Note: the PDK is modified. The flow below ran on ASAP7 with modified .lib files, in which the cells' delays, pin capacitances and power were randomly rescaled. The results are therefore not those of the original ASAP7. The other PDK files (.lef, .gds, wire RC) are unchanged.

File: src/rtl/m_div_iter.sv
// rtl/m_div_iter.sv - iterative restoring unsigned divider, one quotient bit per clock
module m_div_iter #(
    parameter int WIDTH = 16
) (
    input  logic             clk,
    input  logic             reset,
    input  logic             cal,
    input  logic [WIDTH-1:0] dividend,
    input  logic [WIDTH-1:0] divisor,
    output logic             fin,
    output logic             busy,
    output logic [WIDTH-1:0] quotient,
    output logic [WIDTH-1:0] remainder,
    output logic             div_zero
);

    localparam int CW = $clog2(WIDTH) + 1;

    typedef enum logic [1:0] {S_IDLE, S_RUN, S_DONE} state_t;

    state_t           state, state_nx;
    logic [WIDTH-1:0] dvd_r, dvs_r, quo_r;
    logic [WIDTH:0]   rem_r;
    logic [CW-1:0]    cnt;

    logic [WIDTH:0]   shifted, trial;
    logic [WIDTH+1:0] diff;
    logic             q_bit, zero_div, last, complete;

    logic             fin_d, busy_d, dz_d;
    logic [WIDTH-1:0] quo_d, rem_d;

    // One restoring step: shift in the next dividend bit, keep the difference if it fits.
    always_comb begin
        shifted  = {rem_r[WIDTH-1:0], dvd_r[WIDTH-1]};
        diff     = {1'b0, shifted} - {2'b00, dvs_r};
        q_bit    = ~diff[WIDTH+1];
        trial    = q_bit ? diff[WIDTH:0] : shifted;
        zero_div = (dvs_r == '0);
        last     = (cnt == CW'(WIDTH - 1));
        complete = (state == S_RUN) && (zero_div || last);
    end

    always_ff @(posedge clk or posedge reset) begin
        if (reset) begin
            state <= S_IDLE;
        end else begin
            state <= state_nx;
        end
    end

    // Completion wins over a simultaneous cal drop; DONE then leaves on the next edge.
    always_comb begin
        state_nx = state;
        case (state)
            S_IDLE:  if (cal) state_nx = S_RUN;
            S_RUN: begin
                if (complete)  state_nx = S_DONE;
                else if (!cal) state_nx = S_IDLE;
            end
            S_DONE:  if (!cal) state_nx = S_IDLE;
            default: state_nx = S_IDLE;
        endcase
    end

    always_comb begin
        fin_d  = complete;
        busy_d = (state_nx == S_RUN);
        quo_d  = quotient;
        rem_d  = remainder;
        dz_d   = div_zero;
        if (complete) begin
            if (zero_div) begin
                quo_d = '1;
                rem_d = dvd_r;
                dz_d  = 1'b1;
            end else begin
                quo_d = {quo_r[WIDTH-2:0], q_bit};
                rem_d = trial[WIDTH-1:0];
                dz_d  = 1'b0;
            end
        end
    end

    always_ff @(posedge clk or posedge reset) begin
        if (reset) begin
            dvd_r     <= '0;
            dvs_r     <= '0;
            quo_r     <= '0;
            rem_r     <= '0;
            cnt       <= '0;
            fin       <= 1'b0;
            busy      <= 1'b0;
            quotient  <= '0;
            remainder <= '0;
            div_zero  <= 1'b0;
        end else begin
            fin       <= fin_d;
            busy      <= busy_d;
            quotient  <= quo_d;
            remainder <= rem_d;
            div_zero  <= dz_d;
            if (state == S_IDLE && cal) begin
                dvd_r <= dividend;
                dvs_r <= divisor;
                quo_r <= '0;
                rem_r <= '0;
                cnt   <= '0;
            end else if (state == S_RUN && (cal || complete)) begin
                dvd_r <= {dvd_r[WIDTH-2:0], 1'b0};
                quo_r <= {quo_r[WIDTH-2:0], q_bit};
                rem_r <= trial;
                cnt   <= cnt + 1'b1;
            end
        end
    end

endmodule

File: config.mk
export PLATFORM = asap7
export DESIGN_NAME = m_div_iter
export DESIGN_NICKNAME = d
export VERILOG_FILES = /design/src/rtl/m_div_iter.sv
export SDC_FILE = /design/constraint.sdc
export NUM_CORES = 1
export LEC_CHECK = 0
export ABC_AREA = 1
export BUFFER_PORTS_ARGS = -buffer_cell BUFx4_ASAP7_75t_R
export CAP_MARGIN = 10
export CORE_MARGIN = 3
export CORE_UTILIZATION = 45
export CORNER = WC
export CTS_CLUSTER_SIZE = 14
export DETAILED_ROUTE_END_ITERATION = 8
export PLACE_DENSITY_LB_ADDON = 0.1
export SLEW_MARGIN = 5
export SYNTH_ARGS = -nofsm -noshare
export SYNTH_HDL_FRONTEND = slang
export SYNTH_SLANG_ARGS = --single-unit
export TNS_END_PERCENT = 20
export WC_NLDM_LIB_FILES = /design/modified/asap7sc7p5t_AO_RVT_SS_nldm_211120.lib /design/modified/asap7sc7p5t_INVBUF_RVT_SS_nldm_220122.lib /design/modified/asap7sc7p5t_OA_RVT_SS_nldm_211120.lib /design/modified/asap7sc7p5t_SIMPLE_RVT_SS_nldm_211120.lib /design/modified/asap7sc7p5t_SEQ_RVT_SS_nldm_220123.lib
File: constraint.sdc
# times in ps, capacitances in fF
create_clock -name clk -period 1380 [get_ports clk]
set_input_delay 414 -clock clk [delete_from_list [all_inputs] [get_ports clk]]
set_output_delay 414 -clock clk [all_outputs]
set_load 2 [all_outputs]
File: asap7_excerpts/config.mk
# Excerpt of asap7/config.mk
# The design's config.mk overrides what is set with ?=.
export DONT_USE_CELLS          = *x1p*_ASAP7* *xp*_ASAP7*
export DONT_USE_CELLS          += SDF* ICG*
export IO_PLACER_H             ?= M4
export IO_PLACER_V             ?= M5
export MIN_ROUTING_LAYER       ?= M2
export MIN_CLK_ROUTING_LAYER   ?= M4
export MAX_ROUTING_LAYER       ?= M7
File: asap7_excerpts/tech.lef
# Excerpt of asap7/lef/asap7_tech_1x_201209.lef
LAYER M2
  TYPE ROUTING ;
  DIRECTION HORIZONTAL ;
  WIDTH 0.018 ;
  PITCH 0.045 0.036 ;
END M2
LAYER M3
  TYPE ROUTING ;
  DIRECTION VERTICAL ;
  PITCH 0.036 ;
  WIDTH 0.018 ;
END M3
LAYER M4
  TYPE ROUTING ;
  DIRECTION HORIZONTAL ;
  PITCH 0.048 ;
  WIDTH 0.024 ;
END M4
LAYER M5
  TYPE ROUTING ;
  DIRECTION VERTICAL ;
  PITCH 0.048 ;
  WIDTH 0.024 ;
END M5
LAYER M6
  TYPE ROUTING ;
  DIRECTION HORIZONTAL ;
  PITCH 0.064 ;
  WIDTH 0.032 ;
END M6
LAYER M7
  TYPE ROUTING ;
  DIRECTION VERTICAL ;
  PITCH 0.064 ;
  WIDTH 0.032 ;
  TYPE ROUTING ;
  DIRECTION VERTICAL ;
END M7
# Excerpt of asap7/lef/asap7sc7p5t_28_R_1x_220121a.lef
SITE asap7sc7p5t
  CLASS CORE ;
  SIZE 0.054 BY 0.270 ;
END asap7sc7p5t
File: asap7_excerpts/setRC.tcl
# Excerpt of asap7/setRC.tcl
# kohm/um and fF/um, for estimates until the routed wires are extracted.
set_layer_rc -layer M2 -resistance 4.62311E-02 -capacitance 1.84542E-01
set_layer_rc -layer M3 -resistance 3.63251E-02 -capacitance 1.53955E-01
set_layer_rc -layer M4 -resistance 2.03083E-02 -capacitance 1.89434E-01
set_layer_rc -layer M5 -resistance 1.93005E-02 -capacitance 1.71593E-01
set_layer_rc -layer M6 -resistance 1.18619E-02 -capacitance 1.76146E-01
set_layer_rc -layer M7 -resistance 1.25311E-02 -capacitance 1.47030E-01
set_wire_rc -signal -resistance 3.23151E-02 -capacitance 1.73323E-01
set_wire_rc -clock -resistance 5.13971E-02 -capacitance 1.44549E-01
File: asap7_excerpts/modified/cells.lib
/* Modified .lib (not the original ASAP7 values) */
/* An excerpt, not the whole library; the values are the modified ones that the flow read. It holds,
   for a selection of cell families, the type with the most total area after synthesis (run 1). It
   also covers part of the worst setup path after synthesis (run 1). Delay tables are given for some
   arcs of that path, cut to the rows and columns near its slews and loads. Further tables are
   examples, with their first few index points only. All files have the units and conditions of the
   first. Everything else is left out. */
/* /design/modified/asap7sc7p5t_AO_RVT_SS_nldm_211120.lib (modified) */
library (asap7sc7p5t_AO_RVT_SS_nldm_211120) {
  delay_model : table_lookup;
  capacitive_load_unit (1,ff);
  leakage_power_unit : "1pW";
  time_unit : "1ps";
  voltage_unit : "1V";
  nom_voltage : 0.63;
  lu_table_template (delay_template_7x7_x1) {
    variable_1 : input_net_transition;
    variable_2 : total_output_net_capacitance;
  }
  cell (AO21x1_ASAP7_75t_R) {
    area : 0.08748;
    pin (Y) {
      direction : output;
      function : "(A1 * A2) + (B)";
      timing () {
        related_pin : "A2";
        timing_sense : positive_unate;
        timing_type : combinational;
        cell_rise (delay_template_7x7_x1) {
          index_1 ("20, 40");
          index_2 ("0.72, 1.44");
          values ( \
            "26.3021, 30.989", \
            "31.3205, 36.0509" \
          );
        }
      }
    }
    pin (A1) {
      direction : input;
      capacitance : 0.540231;
    }
    pin (A2) {
      direction : input;
      capacitance : 0.554665;
    }
    pin (B) {
      direction : input;
      capacitance : 0.555598;
    }
  }
  cell (AOI21x1_ASAP7_75t_R) {
    area : 0.11664;
    leakage_power () {
      value : 1682.16;
    }
    pin (Y) {
      direction : output;
      function : "(!A1 * !B) + (!A2 * !B)";
    }
    pin (A1) {
      direction : input;
      capacitance : 1.08092;
    }
    pin (A2) {
      direction : input;
      capacitance : 0.92962;
    }
    pin (B) {
      direction : input;
      capacitance : 1.11967;
    }
  }
}
/* /design/modified/asap7sc7p5t_INVBUF_RVT_SS_nldm_220122.lib (modified) */
library (asap7sc7p5t_INVBUF_RVT_SS_nldm_211120) {
  lu_table_template (delay_template_7x7_x1) {
    variable_1 : input_net_transition;
    variable_2 : total_output_net_capacitance;
  }
  cell (BUFx2_ASAP7_75t_R) {
    area : 0.0729;
    leakage_power () {
      value : 1697.31;
    }
    pin (Y) {
      direction : output;
      function : "A";
      timing () {
        related_pin : "A";
        timing_sense : positive_unate;
        timing_type : combinational;
        cell_rise (delay_template_7x7_x1) {
          index_1 ("10, 20, 40, 80");
          index_2 ("1.44, 2.88, 5.76, 11.52");
          values ( \
            "22.0955, 26.5655, 34.5969, 50.3584", \
            "25.1135, 29.5431, 37.6655, 53.3652", \
            "30.8297, 35.2766, 43.4065, 59.0357", \
            "39.3905, 43.9627, 52.1991, 67.9385" \
          );
        }
      }
    }
    pin (A) {
      direction : input;
      capacitance : 0.53689;
    }
  }
  cell (INVx1_ASAP7_75t_R) {
    area : 0.04374;
    leakage_power () {
      value : 445.51;
    }
    pin (Y) {
      direction : output;
      function : "!A";
      timing () {
        related_pin : "A";
        timing_sense : negative_unate;
        timing_type : combinational;
        cell_rise (delay_template_7x7_x1) {
          index_1 ("20, 40, 80");
          index_2 ("1.44, 2.88");
          values ( \
            "25.4366, 37.2308", \
            "34.0693, 46.8704", \
            "45.7219, 63.4035" \
          );
        }
        cell_fall (delay_template_7x7_x1) {
          index_1 ("5, 10");
          index_2 ("0.72, 1.44");
          values ( \
            "10.288, 14.7824", \
            "12.7489, 17.1133" \
          );
        }
      }
    }
    pin (A) {
      direction : input;
      capacitance : 0.613492;
    }
  }
}
/* /design/modified/asap7sc7p5t_OA_RVT_SS_nldm_211120.lib (modified) */
library (asap7sc7p5t_OA_RVT_SS_nldm_211120) {
  lu_table_template (delay_template_7x7_x1) {
    variable_1 : input_net_transition;
    variable_2 : total_output_net_capacitance;
  }
  power_lut_template (power_template_7x7_x1) {
    variable_1 : input_transition_time;
    variable_2 : total_output_net_capacitance;
  }
  cell (OA21x2_ASAP7_75t_R) {
    area : 0.10206;
    pin (Y) {
      direction : output;
      function : "(A1 * B) + (A2 * B)";
      timing () {
        related_pin : "A2";
        timing_sense : positive_unate;
        timing_type : combinational;
        cell_rise (delay_template_7x7_x1) {
          index_1 ("10, 20");
          index_2 ("1.44, 2.88, 5.76");
          values ( \
            "39.8564, 47.2865, 60.2422", \
            "44.0632, 51.4179, 64.3496" \
          );
        }
      }
    }
    pin (A1) {
      direction : input;
      capacitance : 0.374494;
    }
    pin (A2) {
      direction : input;
      capacitance : 0.396335;
    }
    pin (B) {
      direction : input;
      capacitance : 0.388074;
    }
  }
  cell (OAI21x1_ASAP7_75t_R) {
    area : 0.11664;
    leakage_power () {
      value : 1088.25;
    }
    pin (Y) {
      direction : output;
      function : "(!A1 * !A2) + (!B)";
      internal_power () {
        related_pin : "B";
        when : "(!A1 * A2)";
        rise_power (power_template_7x7_x1) {
          index_1 ("5, 10, 20");
          index_2 ("0.72, 1.44, 2.88");
          values ( \
            "0.2499, 0.253027, 0.255771", \
            "0.245459, 0.248579, 0.253002", \
            "0.239468, 0.243671, 0.246619" \
          );
        }
      }
    }
    pin (A1) {
      direction : input;
      capacitance : 0.750615;
    }
    pin (A2) {
      direction : input;
      capacitance : 0.638288;
    }
    pin (B) {
      direction : input;
      capacitance : 0.852319;
    }
  }
}
/* /design/modified/asap7sc7p5t_SIMPLE_RVT_SS_nldm_211120.lib (modified) */
library (asap7sc7p5t_SIMPLE_RVT_SS_nldm_211120) {
  lu_table_template (delay_template_7x7_x1) {
    variable_1 : input_net_transition;
    variable_2 : total_output_net_capacitance;
  }
  power_lut_template (power_template_7x7_x1) {
    variable_1 : input_transition_time;
    variable_2 : total_output_net_capacitance;
  }
  cell (AND2x2_ASAP7_75t_R) {
    area : 0.08748;
    leakage_power () {
      value : 1151.81;
    }
    pin (Y) {
      direction : output;
      function : "(A * B)";
      timing () {
        related_pin : "A";
        timing_sense : positive_unate;
        timing_type : combinational;
        cell_rise (delay_template_7x7_x1) {
          index_1 ("5, 10, 20");
          index_2 ("1.44, 2.88, 5.76");
          values ( \
            "42.4974, 51.0186, 66.027", \
            "44.639, 53.156, 68.1748", \
            "48.5731, 57.0636, 72.0779" \
          );
        }
      }
    }
    pin (A) {
      direction : input;
      capacitance : 0.380372;
    }
    pin (B) {
      direction : input;
      capacitance : 0.41683;
    }
  }
  cell (FAx1_ASAP7_75t_R) {
    area : 0.20412;
    leakage_power () {
      value : 1437.04;
    }
    pin (CON) {
      direction : output;
      function : "(!A * !B) + (!A * !CI) + (!B * !CI)";
      timing () {
        related_pin : "A";
        timing_sense : negative_unate;
        timing_type : combinational;
        cell_rise (delay_template_7x7_x1) {
          index_1 ("5, 10");
          index_2 ("0.72, 1.44, 2.88");
          values ( \
            "34.2484, 45.2049, 66.9336", \
            "36.249, 47.2389, 69.0197" \
          );
        }
      }
    }
    pin (SN) {
      direction : output;
      function : "(A * B * !CI) + (A * !B * CI) + (!A * B * CI) + (!A * !B * !CI)";
    }
    pin (A) {
      direction : input;
      capacitance : 1.73186;
    }
    pin (B) {
      direction : input;
      capacitance : 1.89496;
    }
    pin (CI) {
      direction : input;
      capacitance : 1.43798;
    }
  }
  cell (NAND2x1_ASAP7_75t_R) {
    area : 0.08748;
    leakage_power () {
      value : 877.114;
    }
    pin (Y) {
      direction : output;
      function : "(!A) + (!B)";
      timing () {
        related_pin : "A";
        timing_sense : negative_unate;
        timing_type : combinational;
        cell_rise (delay_template_7x7_x1) {
          index_1 ("5, 10, 20");
          index_2 ("0.72, 1.44");
          values ( \
            "18.7193, 24.6549", \
            "20.7755, 26.7621", \
            "25.1995, 31.1498" \
          );
        }
      }
      internal_power () {
        related_pin : "B";
        rise_power (power_template_7x7_x1) {
          index_1 ("5, 10");
          index_2 ("0.72, 1.44, 2.88");
          values ( \
            "0.137802, 0.142113, 0.145248", \
            "0.132143, 0.13754, 0.141278" \
          );
        }
      }
    }
    pin (A) {
      direction : input;
      capacitance : 0.702923;
    }
    pin (B) {
      direction : input;
      capacitance : 0.702577;
    }
  }
  cell (NOR2x1_ASAP7_75t_R) {
    area : 0.08748;
    leakage_power () {
      value : 1203.75;
    }
    pin (Y) {
      direction : output;
      function : "(!A * !B)";
      timing () {
        related_pin : "A";
        timing_sense : negative_unate;
        timing_type : combinational;
        cell_rise (delay_template_7x7_x1) {
          index_1 ("5, 10");
          index_2 ("0.72, 1.44");
          values ( \
            "21.4748, 28.636", \
            "23.9883, 31.2026" \
          );
        }
      }
    }
    pin (A) {
      direction : input;
      capacitance : 1.03423;
    }
    pin (B) {
      direction : input;
      capacitance : 1.05122;
    }
  }
  cell (OR3x1_ASAP7_75t_R) {
    area : 0.08748;
    leakage_power () {
      value : 600.87;
    }
    pin (Y) {
      direction : output;
      function : "(A) + (B) + (C)";
      timing () {
        related_pin : "C";
        timing_sense : positive_unate;
        timing_type : combinational;
        cell_fall (delay_template_7x7_x1) {
          index_1 ("10, 20");
          index_2 ("1.44, 2.88");
          values ( \
            "51.8052, 61.2156", \
            "53.8832, 63.2728" \
          );
        }
      }
    }
    pin (A) {
      direction : input;
      capacitance : 0.538195;
    }
    pin (B) {
      direction : input;
      capacitance : 0.500685;
    }
    pin (C) {
      direction : input;
      capacitance : 0.501196;
    }
  }
  cell (TIEHIx1_ASAP7_75t_R) {
    area : 0.04374;
    leakage_power () {
      value : 1.15109;
    }
    pin (H) {
      direction : output;
      function : "1";
    }
  }
  cell (XOR2x2_ASAP7_75t_R) {
    area : 0.16038;
    leakage_power () {
      value : 2271.16;
    }
    pin (Y) {
      direction : output;
      function : "(A * !B) + (!A * B)";
      timing () {
        related_pin : "A";
        timing_sense : positive_unate;
        timing_type : combinational;
        when : "!B";
        cell_rise (delay_template_7x7_x1) {
          index_1 ("5, 10, 20");
          index_2 ("1.44, 2.88, 5.76");
          values ( \
            "28.509, 33.7784, 42.8577", \
            "29.7661, 35.0243, 44.0971", \
            "31.9316, 37.1896, 46.2478" \
          );
        }
      }
    }
    pin (A) {
      direction : input;
      capacitance : 0.889618;
    }
    pin (B) {
      direction : input;
      capacitance : 0.946214;
    }
  }
}
/* /design/modified/asap7sc7p5t_SEQ_RVT_SS_nldm_220123.lib (modified) */
library (asap7sc7p5t_SEQ_RVT_SS_nldm_220123) {
  lu_table_template (delay_template_7x7) {
    variable_1 : input_net_transition;
    variable_2 : total_output_net_capacitance;
  }
  power_lut_template (passive_power_template_7x1) {
    variable_1 : input_transition_time;
  }
  cell (DFFASRHQNx1_ASAP7_75t_R) {
    area : 0.37908;
    leakage_power () {
      value : 1842.02;
    }
    pin (QN) {
      direction : output;
      function : "IQN";
      timing () {
        related_pin : "CLK";
        timing_sense : non_unate;
        timing_type : rising_edge;
        cell_rise (delay_template_7x7) {
          index_1 ("5, 10");
          index_2 ("0.72, 1.44");
          values ( \
            "72.3947, 80.2002", \
            "74.163, 81.9827" \
          );
        }
      }
    }
    pin (CLK) {
      direction : input;
      capacitance : 0.381904;
      internal_power () {
        when : "(!D * !RESETN * !SETN * !QN)";
        rise_power (passive_power_template_7x1) {
          index_1 ("5, 10, 20");
          values ( \
            "0.284439, 0.282333, 0.278996" \
          );
        }
      }
    }
    pin (D) {
      direction : input;
      capacitance : 0.464474;
    }
    pin (RESETN) {
      direction : input;
      capacitance : 0.619542;
    }
    pin (SETN) {
      direction : input;
      capacitance : 0.903241;
    }
    ff (IQN,IQNN) {
      clear : "!SETN";
      clocked_on : "CLK";
      next_state : "!D";
      preset : "!RESETN";
    }
  }
}
(results with the modified .lib)
# Word-level counts from Yosys, hierarchy flattened
# Index checks and enable logic that the tools add are counted.
# W data, S select, Z words.
# op_classes
addsub	2
n_eq_ne	4
n_mux	16
bitwise	1
reduce_logical	8
# op_table
operator	count
$mux W16	7
$mux W15	2
$sub A17 B16 Y18	1
$logic_not A16 Y1	1
$mux W5	2
$mux W2	3
$pmux W2 S3	1
$add A5 B1 Y5 const B	1
$eq A5 B4 Y1 const B	1
$eq A2 B1 Y1 const B	2
$logic_and A1 B1 Y1	3
$eq A2 B2 Y1 const B	1
$logic_not A2 Y1	1
$logic_or A1 B1 Y1	2
$reduce_bool A2 Y1	1
$mux W1	1
$not A1 Y1	1
# totals
regBits	105
inputBits	35
output_inout_bits	35
wordCells	42

# Logic depth before layout (Yosys ltp)
# Gate-level depths: netlist (run 1).
# logic_depth
ltp_word	7
mapped_depth	12
ltp_nobuf	11

# Worst setup path before layout (run 1)
# No wires, ideal clock.
# synth_timing
kind	input -> register
start	input cal
end	register dvd_r[10]
arrival_time_ps	702.2
required_time_ps	1348.7
slack_ps	646.5
path_stages	8
path_cell_list	INVx1 OR3x1 INVx1 BUFx2 BUFx2 AO21x1 OA21x2 BUFx2
# synth_between
elab_chain_len	3
word_cells_on_any_way	5
cone_classes	mux (1); reduce/logical (4)
# synth_rtl
item	line	rtl
from (decl)	7	input logic cal,
$logic_or A1 B1 Y1	109	end else if (state == S_RUN && (cal || complete)) begin
$logic_and A1 B1 Y1	109	
$reduce_bool A2 Y1 (no line)	-	
to (signal assigned)	104	dvd_r <= dividend;
to (signal assigned)	110	dvd_r <= {dvd_r[WIDTH-2:0], 1'b0};
to (decl)	22	logic [WIDTH-1:0] dvd_r, dvs_r, quo_r;
# Several ways; a longest one is shown, not always the timed one.
# A chain may end at the register's enable or synchronous reset.

# Worst setup path in the final report (run 1)
# layout_timing
start	input cal
end	register rem_r[2]
# layout_between
elab_chain_len	3
word_cells_on_any_way	5
cone_classes	mux (1); reduce/logical (4)
# layout_rtl
item	line	rtl
$logic_or A1 B1 Y1	109	
$logic_and A1 B1 Y1	109	
$reduce_bool A2 Y1 (no line)	-	
to (signal assigned)	112	rem_r <= trial;
to (decl)	23	logic [WIDTH:0] rem_r;
# Several ways; a longest one is shown, not always the timed one.

# The excerpt's cells in the synthesized netlist (run 1)
# synth_cells_by_type
cell	count	area_um2
DFFASRHQNx1	104	39.424
NAND2x1	96	8.398
OAI21x1	65	7.582
AOI21x1	51	5.949
AO21x1	62	5.424
INVx1	107	4.680
XOR2x2	22	3.528
BUFx2	38	2.770
NOR2x1	30	2.624
OA21x2	16	1.633
AND2x2	18	1.575
OR3x1	5	0.437
FAx1	1	0.204
TIEHIx1	1	0.044
types not in the excerpt (16)	83	11.125
total	699	95.397

# Cell delays on the worst setup path before layout (run 1)
# No wires, ideal clock.
# synth_launch
kind	input -> register
port_arrival_ps	414.0
# synth_arcs
cell	pins	edge_in_out	input_slew_ps	load_cap_fF	arc_delay_ps	t_out_ps
INVx1	A->Y	rise->fall	0.0	1.00	9.6	423.6
OR3x1	C->Y	fall->fall	15.2	1.57	53.7	477.4
INVx1	A->Y	fall->rise	28.8	2.19	35.6	513.0
BUFx2	A->Y	rise->rise	48.3	9.48	55.4	568.4
BUFx2	A->Y	rise->rise	61.0	5.54	47.4	615.8
AO21x1	A2->Y	rise->rise	38.3	0.40	28.8	644.5
OA21x2	A2->Y	rise->rise	12.4	0.54	36.2	680.8
BUFx2	A->Y	rise->rise	17.7	0.46	21.4	702.2
# synth_capture
arrival_time_ps	702.2
required_time_ps	1348.7
slack_ps	646.5

(results with the modified .lib)
==> results of run 1 <==
## Yosys cell counts (4+ instances only)
cell	n
AO22x1	15
INVx2	6
OAI21x1	65
BUFx2	38
OR4x1	4
NAND2x1	96
AOI21x1	51
OA21x2	16
DFFASRHQNx1	104
AOI22x1	17
XOR2x2	22
XNOR2x2	10
BUFx3	6
AOI211x1	10
AND2x2	18
NAND2x2	4
AO21x1	62
INVx1	107
NOR2x1	30
OR3x1	5
## metal layers
metal	track usage [%]	up-vias	part of all wire, %
M4	1.816	57	7.2
M2	13.30	3632	41
M1	-	2421	-
M6	0	0	0
M3	11.01	236	48
M7	0	-	0
M5	1.756	0	3.4
## power groups by stage
| stage | sequential [mW] | clock, mW | combinational, mW |
|---|---|---|---|
| after floorplan | 0.127 | 0 | 0.153 |
| after global placement | 0.128 | 0 | 0.181 |
| after detailed placement | 0.129 | 0 | 0.183 |
| after CTS | 0.127 | 0.0363 | 0.183 |
| after global routing | 0.128 | 0.0384 | 0.194 |
| final | 0.126 | 0.0355 | 0.181 |
## stage by stage
stage	instances	worst slack (ps)	area [um2]
6_report	957	507.1	109.5
5_1_grt	957	479.3	109.5
4_1_cts	957	516.7	109.5
3_5_place_dp	941	424.0	107.4
3_3_place_gp	941	437.0	107.4
2_1_floorplan	802	416.4	99.90
## logic make-up (layout without fill, tap and decap cells)
logic type | Yosys count | count (layout) | synth area share (%)
AND/OR/NAND/NOR | 163 | 163 | 15.68
AO/OA/AOI/OAI | 237 | 237 | 28.23
other | 1 | 104 | 0.04585
buffers and inverters | 161 | 210 | 9.124
XOR/XNOR | 32 | 32 | 5.380
flip-flops | 104 | 104 | 41.33
adder cells (fa/ha/maj) | 1 | 1 | 0.2140
## state kept, by name (all words and copies together) (netlist names)
| name | count |
|---|---|
| cnt | 5 |
| div_zero | 1 |
| dvd_r | 16 |
| dvs_r | 16 |
| fin | 1 |
| quo_r | 15 |
| quotient | 16 |
| rem_r | 16 |
| remainder | 16 |
| state | 2 |
## area by class of cell
| cell class | count | area (um2) |
|---|---|---|
| multi-input cells | 433 | 47.22 |
| well taps | 106 | 3.091 |
| fillers | 1125 | 98.39 |
| flip-flops and latches | 104 | 39.42 |
| clock inverters | 7 | 1.210 |
| tie cells | 104 | 4.549 |
| clock buffers | 9 | 0.9185 |
| repair buffers | 78 | 7.713 |
| inverters | 116 | 5.351 |
## critical path, delay by kind of cell
| family | cells | cell delay, ps |
|---|---|---|
| AO/OA/AOI/OAI | 2 | 150 |
| AND/OR/NAND/NOR | 1 | 28 |
| buffers and inverters | 5 | 308 |
## worst paths after layout
| check | startpoint | end | slack [ps] | depth (start not counted) |
|---|---|---|---|---|
| hold / removal | quo_r[7] | quotient[8] | 75 | 1 |
| hold reg to reg | quo_r[7] | quotient[8] | 75 | 1 |
| setup reg to reg | dvs_r[13] | quotient[12] | 626 | 8 |
| max in group asynchronous | reset | remainder[15] | 779 | 3 |
| setup / recovery | cal | rem_r[2] | 507 | 8 |
| min in group asynchronous | reset | quotient[15] | 390 | 2 |
==> run_results.csv, run 1 <==
group,metric,value,unit
layout,final_cell_mix,"INVx1, DFFASRHQNx1, TIEHIx1",
route,drt-m2-wl,830,um
power,intPower,0.1923,mW
min_path,min_path_type,"flip-flop to flip-flop",
yosys,synth_warnings,1,
timing,setup_tns,0,ps
route,antenna_left,0,
yosys,synth_ff_type,"DFFASRHQNx1",
route,route.vias.total,6346,
yosys,syn_area,95.40,um2
route,wl_m3,966,um
placed_design,gp_congestion,0.5463,
clock_network,cts_sinks,104,
timing,rsz0062_at_grt,"false",
clock_network,postCtsResizedCells,0,
layout,area_growth,14.76,%
layout,nets,882,
die,die_area,422.7,um2
global_route,grt_overflow_total,0,
global_route,grt_max_degree,69,
layout,utilization,52.67,%
flow_run,cap_violations,0,
critical_path,crit_fanout,22,
timing,setup_viol,0,
die,num_rows,53,
power,pwr-share-comb,52.8,%
global_route,first_global_vias,5933,
yosys,synthArstFlopShare,100.0,%
route,detail_route.wl_per_cell,2.099,um
yosys,synth_seq_cells,104,
clock_network,cts_tree,"built",
clock_network,htree_levels,3,
timing,fin_crit_sh,63.26,%
power,p_sw,0.1501,mW
clock_network,clk_pin_slew,44,ps
route,m4_wirelength,144,um
critical_path,cp_slowest_stage_delay,105,ps
critical_path,endpoint_kind,"flip-flop",
clock_network,cts_hold_buf,0,
timing,slew_violations,0,
critical_path,path_cells,"BUFx4 -> INVx1 -> OR3x1 -> BUFx2 -> INVx3 -> AOI21x1 -> INVx3 -> OAI21x1",
power,p_leak,742.1,nW
layout,num_antenna_cells,0,
clock_network,ctsLongestPathBuffers,2,
global_route,grt_first_pass_wirelength,3181,um
route,drtIter0Drc,102,
critical_path,cp_slowest_cell,"AOI21x1",
power,p_clk_share,10.3,%
clock_network,clock_latency,83,ps
yosys,ys_seq_area_share,41.33,%
timing,hold_viol,0,
critical_path,path_class,"primary input to flip-flop",
yosys,synth_cell_types,30,
die,initial_utilization,45.89,%
placed_design,place.port_buffers,69,
route,wirelength,2009,um
timing,finalClockSkew,7.227,ps
yosys,synthTopCellsByArea,"DFFASRHQNx1, NAND2x1, OAI21x1",
critical_path,cp.required,1426,ps
run_status,status,"finished, final reports clean",
yosys,yosysTopAreaCell,"DFFASRHQNx1",
power,vdd_drop_max,0.8559,mV
die,die_h,20.56,um
yosys,netlist.area_leader.share,41.33,%
clock_network,postCtsSetupBuffers,0,
power,seq_power_share,36.8,%
die,fp.dieW,20.56,um
critical_path,cpMostUsedCell,"INVx3",
timing,period_needed,872.9,ps
global_route,grt_use_total,5.728,%
layout,drive_gt1_share,21.15,%
timing,max_slew_margin,19.41,%
clock_network,clockRootBuffer,"BUFx4",
die,io_pins,70,
timing,fmax,1146,MHz
power,finalPower,0.3432,mW
critical_path,crit_path_start_kind,"primary input",
power,power.density,3135,nW/um2
timing,worst_pin_slew,257.9,ps
yosys,syn_inst,699,
yosys,synth_area_per_cell,0.1365,um2
route,via_per_inst,6.631,
placed_design,hpwl,1529,um
power,swShare,43.75,%
critical_path,crit_arrival,919,ps
route,drc,0,
clock_network,numCtsBuffers,9,
die,placeableCoreArea,207.9,um2
route,drt-pass1-iter-count,4,
timing,holdWs,74.53,ps
Power figures use the tool's default switching activity.
==> run 2: changes to the inputs <==
--- a/config.mk
+++ b/config.mk
@@ -5,7 +5,7 @@
 export SDC_FILE = /design/constraint.sdc
 export NUM_CORES = 1
 export LEC_CHECK = 0
-export ABC_AREA = 1
+export ABC_AREA = 0
 export BUFFER_PORTS_ARGS = -buffer_cell BUFx4_ASAP7_75t_R
 export CAP_MARGIN = 10
 export CORE_MARGIN = 3
==> constraint.sdc (replaced) <==
# times in ps, capacitances in fF
create_clock -name clk -period 756 [get_ports clk]
set_input_delay 226.8 -clock clk [delete_from_list [all_inputs] [get_ports clk]]
set_output_delay 226.8 -clock clk [all_outputs]
set_load 2 [all_outputs]
(results with the modified .lib)
==> run 2 against run 1 <==
- sequential share of layout area grew 3.0 points
- non-clock buffer count grew 14
- via count shrank 5.5%
- clock power grew 65%
- die area shrank 6.1%
- largest cell class unchanged
- largest power group is now sequential cells
==> run_results.csv, run 2 <==
group,metric,value,unit
timing,slew_violations,0,
placed_design,place.port_buffers,69,
placed_design,pre_cts_ws,14.48,ps
layout,area_growth,15.63,%
placed_design,place_area,99.25,um2
die,io_pins,70,
die,initial_utilization,46.59,%
min_path,min_path_type,"flip-flop to flip-flop",
route,drc,0,
critical_path,path_class,"flip-flop to flip-flop",
global_route,grt_first_pass_wirelength,3035,um
layout,utilization,53.88,%
timing,hold_viol,0,
critical_path,crit_arrival,773,ps
layout,nets,770,
clock_network,numCtsBuffers,9,
die,die_h,19.93,um
min_path,min_to,"quotient[14]",
yosys,yosys.cell_count.top_type,"DFFASRHQNx1",
global_route,grt_overflow_total,0,
route,detail_route.wl_per_cell,2.334,um
layout,stdcell_count,839,
flow_run,cap_violations,0,
timing,setup_tns,0,ps
critical_path,crit_fanout,3,
timing,setup_ws,28.59,ps
yosys,synth_ff_type,"DFFASRHQNx1",
yosys,yosysTopAreaCell,"DFFASRHQNx1",
yosys,syn_area,87.29,um2
timing,finalClockSkew,6.612,ps
yosys,synthTopCellsByCount,"DFFASRHQNx1, INVx1, BUFx2",
global_route,grt_max_degree,61,
critical_path,endpoint_kind,"flip-flop",
clock_network,clockRootBuffer,"BUFx4",
yosys,synthArstFlopShare,100.0,%
timing,holdWs,78.54,ps
yosys,synth_cell_types,40,
power,power.density,2872,nW/um2
clock_network,clock_latency,81,ps
layout,drive_gt1_share,33.42,%
clock_network,clk_pin_slew,36,ps
die,num_rows,50,
yosys,ys_seq_area_share,45.16,%
critical_path,crit_path_start_kind,"flip-flop",
die,die_area,397.1,um2
yosys,synth_seq_cells,104,
die,fp.dieW,19.93,um
critical_path,reg2regPathDepth,11,
placed_design,gp_congestion,0.5482,
placed_design,hpwl,1498,um
yosys,synth_warnings,1,
timing,period_needed,727.4,ps
yosys,synthTopCellsByArea,"DFFASRHQNx1, BUFx2, OA21x2",
clock_network,cts_tree,"built",
critical_path,cp.required,801,ps
clock_network,ctsLongestPathBuffers,2,
route,drtIter0Drc,171,
critical_path,reg2reg_slack,29,ps
timing,fin_crit_sh,96.22,%
yosys,synth_area_per_cell,0.1490,um2
route,wirelength,1958,um
yosys,netlist.area_leader.share,45.16,%
clock_network,htree_levels,3,
route,antenna_left,0,
critical_path,reg2reg_to,"rem_r[12]",
min_path,worstHoldStart,"quotient[14]",
clock_network,cts_sinks,104,
critical_path,r2r_start,"dvs_r[0]",
global_route,grt_use_total,5.999,%
power,vdd_drop_max,0.9608,mV
yosys,syn_inst,586,
power,finalPower,0.2899,mW
timing,worst_pin_slew,216.9,ps
min_path,holdPathStages,1,
power,p_leak,760.8,nW
timing,max_slew_margin,32.23,%
layout,design_area,100.9,um2
route,drt-pass1-iter-count,4,
timing,setup_viol,0,
placed_design,dpl.cell_count,822,
die,placeableCoreArea,187.4,um2
timing,rsz0062_at_grt,"false",
run_status,status,"finished, final reports clean",
route,via_per_inst,7.148,
layout,final_cell_mix,"DFFASRHQNx1, TIEHIx1, BUFx4",
route,route.vias.total,5997,
global_route,first_global_vias,5530,
timing,fmax,1375,MHz
layout,num_antenna_cells,0,
[run 2: repair_timing]
action	in CTS	in global routing
resized for setup	0	1
setup buffers	0	1
endpoints found under the setup margin	0	16
hold buffers	0	0
[run 2: logic make-up (layout without fill, tap and decap cells)]
logic type	count (synthesis)	count (layout)	synth area share (%)
buffers and inverters	124	174	8.201
other	1	104	0.05011
and+or+nand+nor	128	128	13.58
adders and majority gates	2	2	0.3842
DFF	104	104	45.16
xor gates and xnor gates	27	27	4.961
AOI/OAI and AO/OA	200	200	27.66
[run 2: layout make-up]
cell class / count / area, um2
Clock buffer: 10 / 1.094
Clock inverter: 6 / 0.4666
Fill cell: 987 / 86.42
Inverter: 66 / 2.974
Multi-Input combinational cell: 357 / 40.72
Sequential cell: 104 / 39.42
Tap cell: 100 / 2.916
Tie cell: 104 / 4.549
Timing Repair Buffer: 92 / 8.792
[run 2: worst max-delay path, stage by stage, from the launching register on]
cell and delay (ps):
DFFASRHQNx1 95, INVx1 30, AND2x2 59, FAx1 45, AND2x2 68, AO221x1 51, AND4x1 54, OA211x2 77
OA211x2 76, OA21x2 54, OA31x2 52, OAI22x1 30
[run 2: power by group]
part | leakage, nW | switching (mW) | total [mW] | internal (mW)
registers | 101 | 0.0126 | 0.155 | 0.142
clock network | 20.8 | 0.0403 | 0.0586 | 0.0182
logic | 639 | 0.0375 | 0.0766 | 0.0385
[run 2: metal layers]
metal	wire length [um]	global-route usage (%)
M2	697	12.75
M3	986	12.36
M4	183	1.960
M5	90	2.027
M6	0	0
M7	0	0
[run 2: worst max-delay path by stage]
stage	from	to	slack, ps	depth (start not counted)
after floorplan	dvs_r[0]	rem_r[12]	31	11
after global placement	dvs_r[0]	quo_r[2]	26	9
after detailed placement	dvs_r[0]	quo_r[3]	14	9
after CTS	dvs_r[0]	quo_r[3]	10	9
after global routing	dvs_r[0]	rem_r[12]	0.03	11
final	dvs_r[0]	rem_r[12]	29	11
==> run 3: changes to the inputs <==
--- a/config.mk
+++ b/config.mk
@@ -14,7 +14,8 @@
 export CTS_CLUSTER_SIZE = 14
 export DETAILED_ROUTE_END_ITERATION = 8
 export PLACE_DENSITY_LB_ADDON = 0.1
-export SLEW_MARGIN = 5
+export REMOVE_ABC_BUFFERS = 1
+export SLEW_MARGIN = 20
 export SYNTH_ARGS = -nofsm -noshare
 export SYNTH_HDL_FRONTEND = slang
 export SYNTH_SLANG_ARGS = --single-unit
(results with the modified .lib)
==> run 3 against run 2 <==
- clock skew rose by 0.30 ps
- worst hold slack got worse by 0.94 ps
- largest cell class unchanged
- critical path depth did not move
- highest routed layer unchanged
- sequential power barely moved
- via count rose by 0.80%
- sequential cell count did not move
==> run_results.csv, run 3 (synthesis results as in run 2) <==
group,metric,value,unit
timing,fin_crit_sh,96.73,%
power,vdd_drop_max,1.066,mV
flow_run,cap_violations,0,
route,drtIter0Drc,132,
critical_path,path_class,"flip-flop to flip-flop",
min_path,min_path_type,"flip-flop to flip-flop",
route,via_per_inst,7.188,
global_route,grt_use_total,5.946,%
critical_path,reg2regPathDepth,11,
layout,nets,772,
clock_network,clockRootBuffer,"BUFx4",
timing,period_needed,731.3,ps
critical_path,crit_end,"rem_r[12]",
global_route,grt_first_pass_wirelength,3009,um
timing,fmax,1367,MHz
die,die_area,397.1,um2
layout,fillers,999,
clock_network,cts_sinks,104,
die,fp.dieW,19.93,um
clock_network,htree_levels,3,
die,placeableCoreArea,187.4,um2
timing,setup_viol,0,
placed_design,hpwl,1447,um
route,route.vias.total,6045,
critical_path,cp.required,805,ps
critical_path,endpoint_kind,"flip-flop",
critical_path,crit_fanout,3,
clock_network,numCtsBuffers,9,
placed_design,place.port_buffers,69,
timing,finalClockSkew,6.916,ps
route,drc,0,
power,pwr-share-comb,26.2,%
critical_path,crit_path_start_kind,"flip-flop",
timing,hold_viol,0,
global_route,first_global_vias,5476,
die,io_pins,70,
layout,drive_gt1_share,33.60,%
layout,area_growth,17.12,%
layout,design_area,102.2,um2
power,swShare,32.37,%
layout,num_antenna_cells,0,
timing,setup_tns,0,ps
die,num_rows,50,
route,wirelength,1959,um
timing,rsz0062_at_grt,"true",
min_path,worstHoldStart,"quotient[8]",
power,seq_power_share,52.5,%
placed_design,place_area,99.19,um2
timing,holdWs,77.60,ps
clock_network,ctsLongestPathBuffers,2,
die,die_h,19.93,um
die,initial_utilization,46.59,%
run_status,status,"finished, final reports clean",
layout,utilization,54.57,%
power,p_leak,772.6,nW
critical_path,reg2reg_to,"rem_r[12]",
route,detail_route.wl_per_cell,2.329,um
critical_path,crit_arrival,780,ps
power,power.density,2875,nW/um2
critical_path,reg2reg_slack,25,ps
timing,worst_pin_slew,220.8,ps
layout,final_cell_mix,"DFFASRHQNx1, TIEHIx1, BUFx4",
route,antenna_left,0,
clock_network,clk_pin_slew,42,ps
critical_path,r2r_start,"dvs_r[0]",
clock_network,postCtsSetupBuffers,0,
placed_design,gp_congestion,0.5438,
timing,slew_violations,0,
power,intPower,0.1980,mW
global_route,grt_max_degree,61,
critical_path,startpoint,"dvs_r[0]",
power,p_sw,0.09514,mW
power,p_clk_share,21.3,%
global_route,grt_overflow_total,0,
timing,max_slew_margin,30.99,%
clock_network,cts_tree,"built",
route,drt-pass1-iter-count,4,
clock_network,clock_latency,83,ps
[run 3: changes by cell type in the layout (fill, tap and decap cells not counted)]
cell,change
BUFx4,+1
BUFx8,-1
CKINVDCx6p67,+1
BUFx5,-1
INVx2,-2
CKINVDCx5p33,+2
BUFx3,+1
BUFx6f,+1
BUFx12f,+2
BUFx2,-2
[run 3: repair_timing]
item | CTS | global route
endpoints found under the setup margin | 0 | 8
gates resized for setup | 0 | 2
hold buffers | 0 | 0
[run 3: worst min-delay path by stage]
stage,to,slack [ps],cells after the start
after floorplan,quotient[10],76,1
after global placement,quotient[3],79,1
after detailed placement,quotient[8],80,1
after CTS,quotient[2],79,1
after global routing,quotient[8],81,1
final,quotient[8],78,1
[run 3: layout make-up]
type                    count  area, um2  area share (%)
well taps                 100      2.916           2.852
inverters                  66      2.960           2.895
flip-flops and latches    104      39.42           38.56
repair buffers             94      9.390           9.184
clock buffers               9     0.9185          0.8985
multi-input cells         357      40.72           39.83
tie cells                 104      4.549           4.450
clock inverters             7      1.356           1.326
[run 3: critical path: stages (launching register included)]
cell and delay, ps:
DFFASRHQNx1 95, INVx1 30, AND2x2 57, FAx1 47, AND2x2 75, AO221x1 51, AND4x1 55, OA211x2 77
OA211x2 75, OA21x2 53, OA31x2 52, OAI22x1 30
[run 3: metal layers]
| metal | part of all wire [%] | wire length [um] | GRT usage, % | vias to the layer above |
|---|---|---|---|---|
| M7 | 0 | 0 | 0 | - |
| M6 | 0 | 0 | 0 | 0 |
| M5 | 3.5 | 69 | 1.763 | 0 |
| M4 | 9.7 | 191 | 2.475 | 48 |
| M3 | 49 | 967 | 11.75 | 300 |
| M2 | 37 | 731 | 12.96 | 3479 |
| M1 | - | - | - | 2218 |
[run 3: stage by stage]
stage	power (mW)	std cells	setup WS (ps)
2_1_floorplan	0.2132	631	-136.8
3_3_place_gp	0.2339	821	23.20
3_5_place_dp	0.2344	821	10.10
4_1_cts	0.2948	837	3.073
5_1_grt	0.3047	841	-0.8975
6_report	0.2939	841	24.73
[run 3: power groups by stage]
stage | sequential [mW] | combinational [mW] | clock, mW
after global routing | 0.155 | 0.0817 | 0.0679
after global placement | 0.158 | 0.0761 | 0
after detailed placement | 0.158 | 0.0764 | 0
after CTS | 0.154 | 0.0767 | 0.0638
after floorplan | 0.158 | 0.0555 | 0
final | 0.154 | 0.0770 | 0.0626
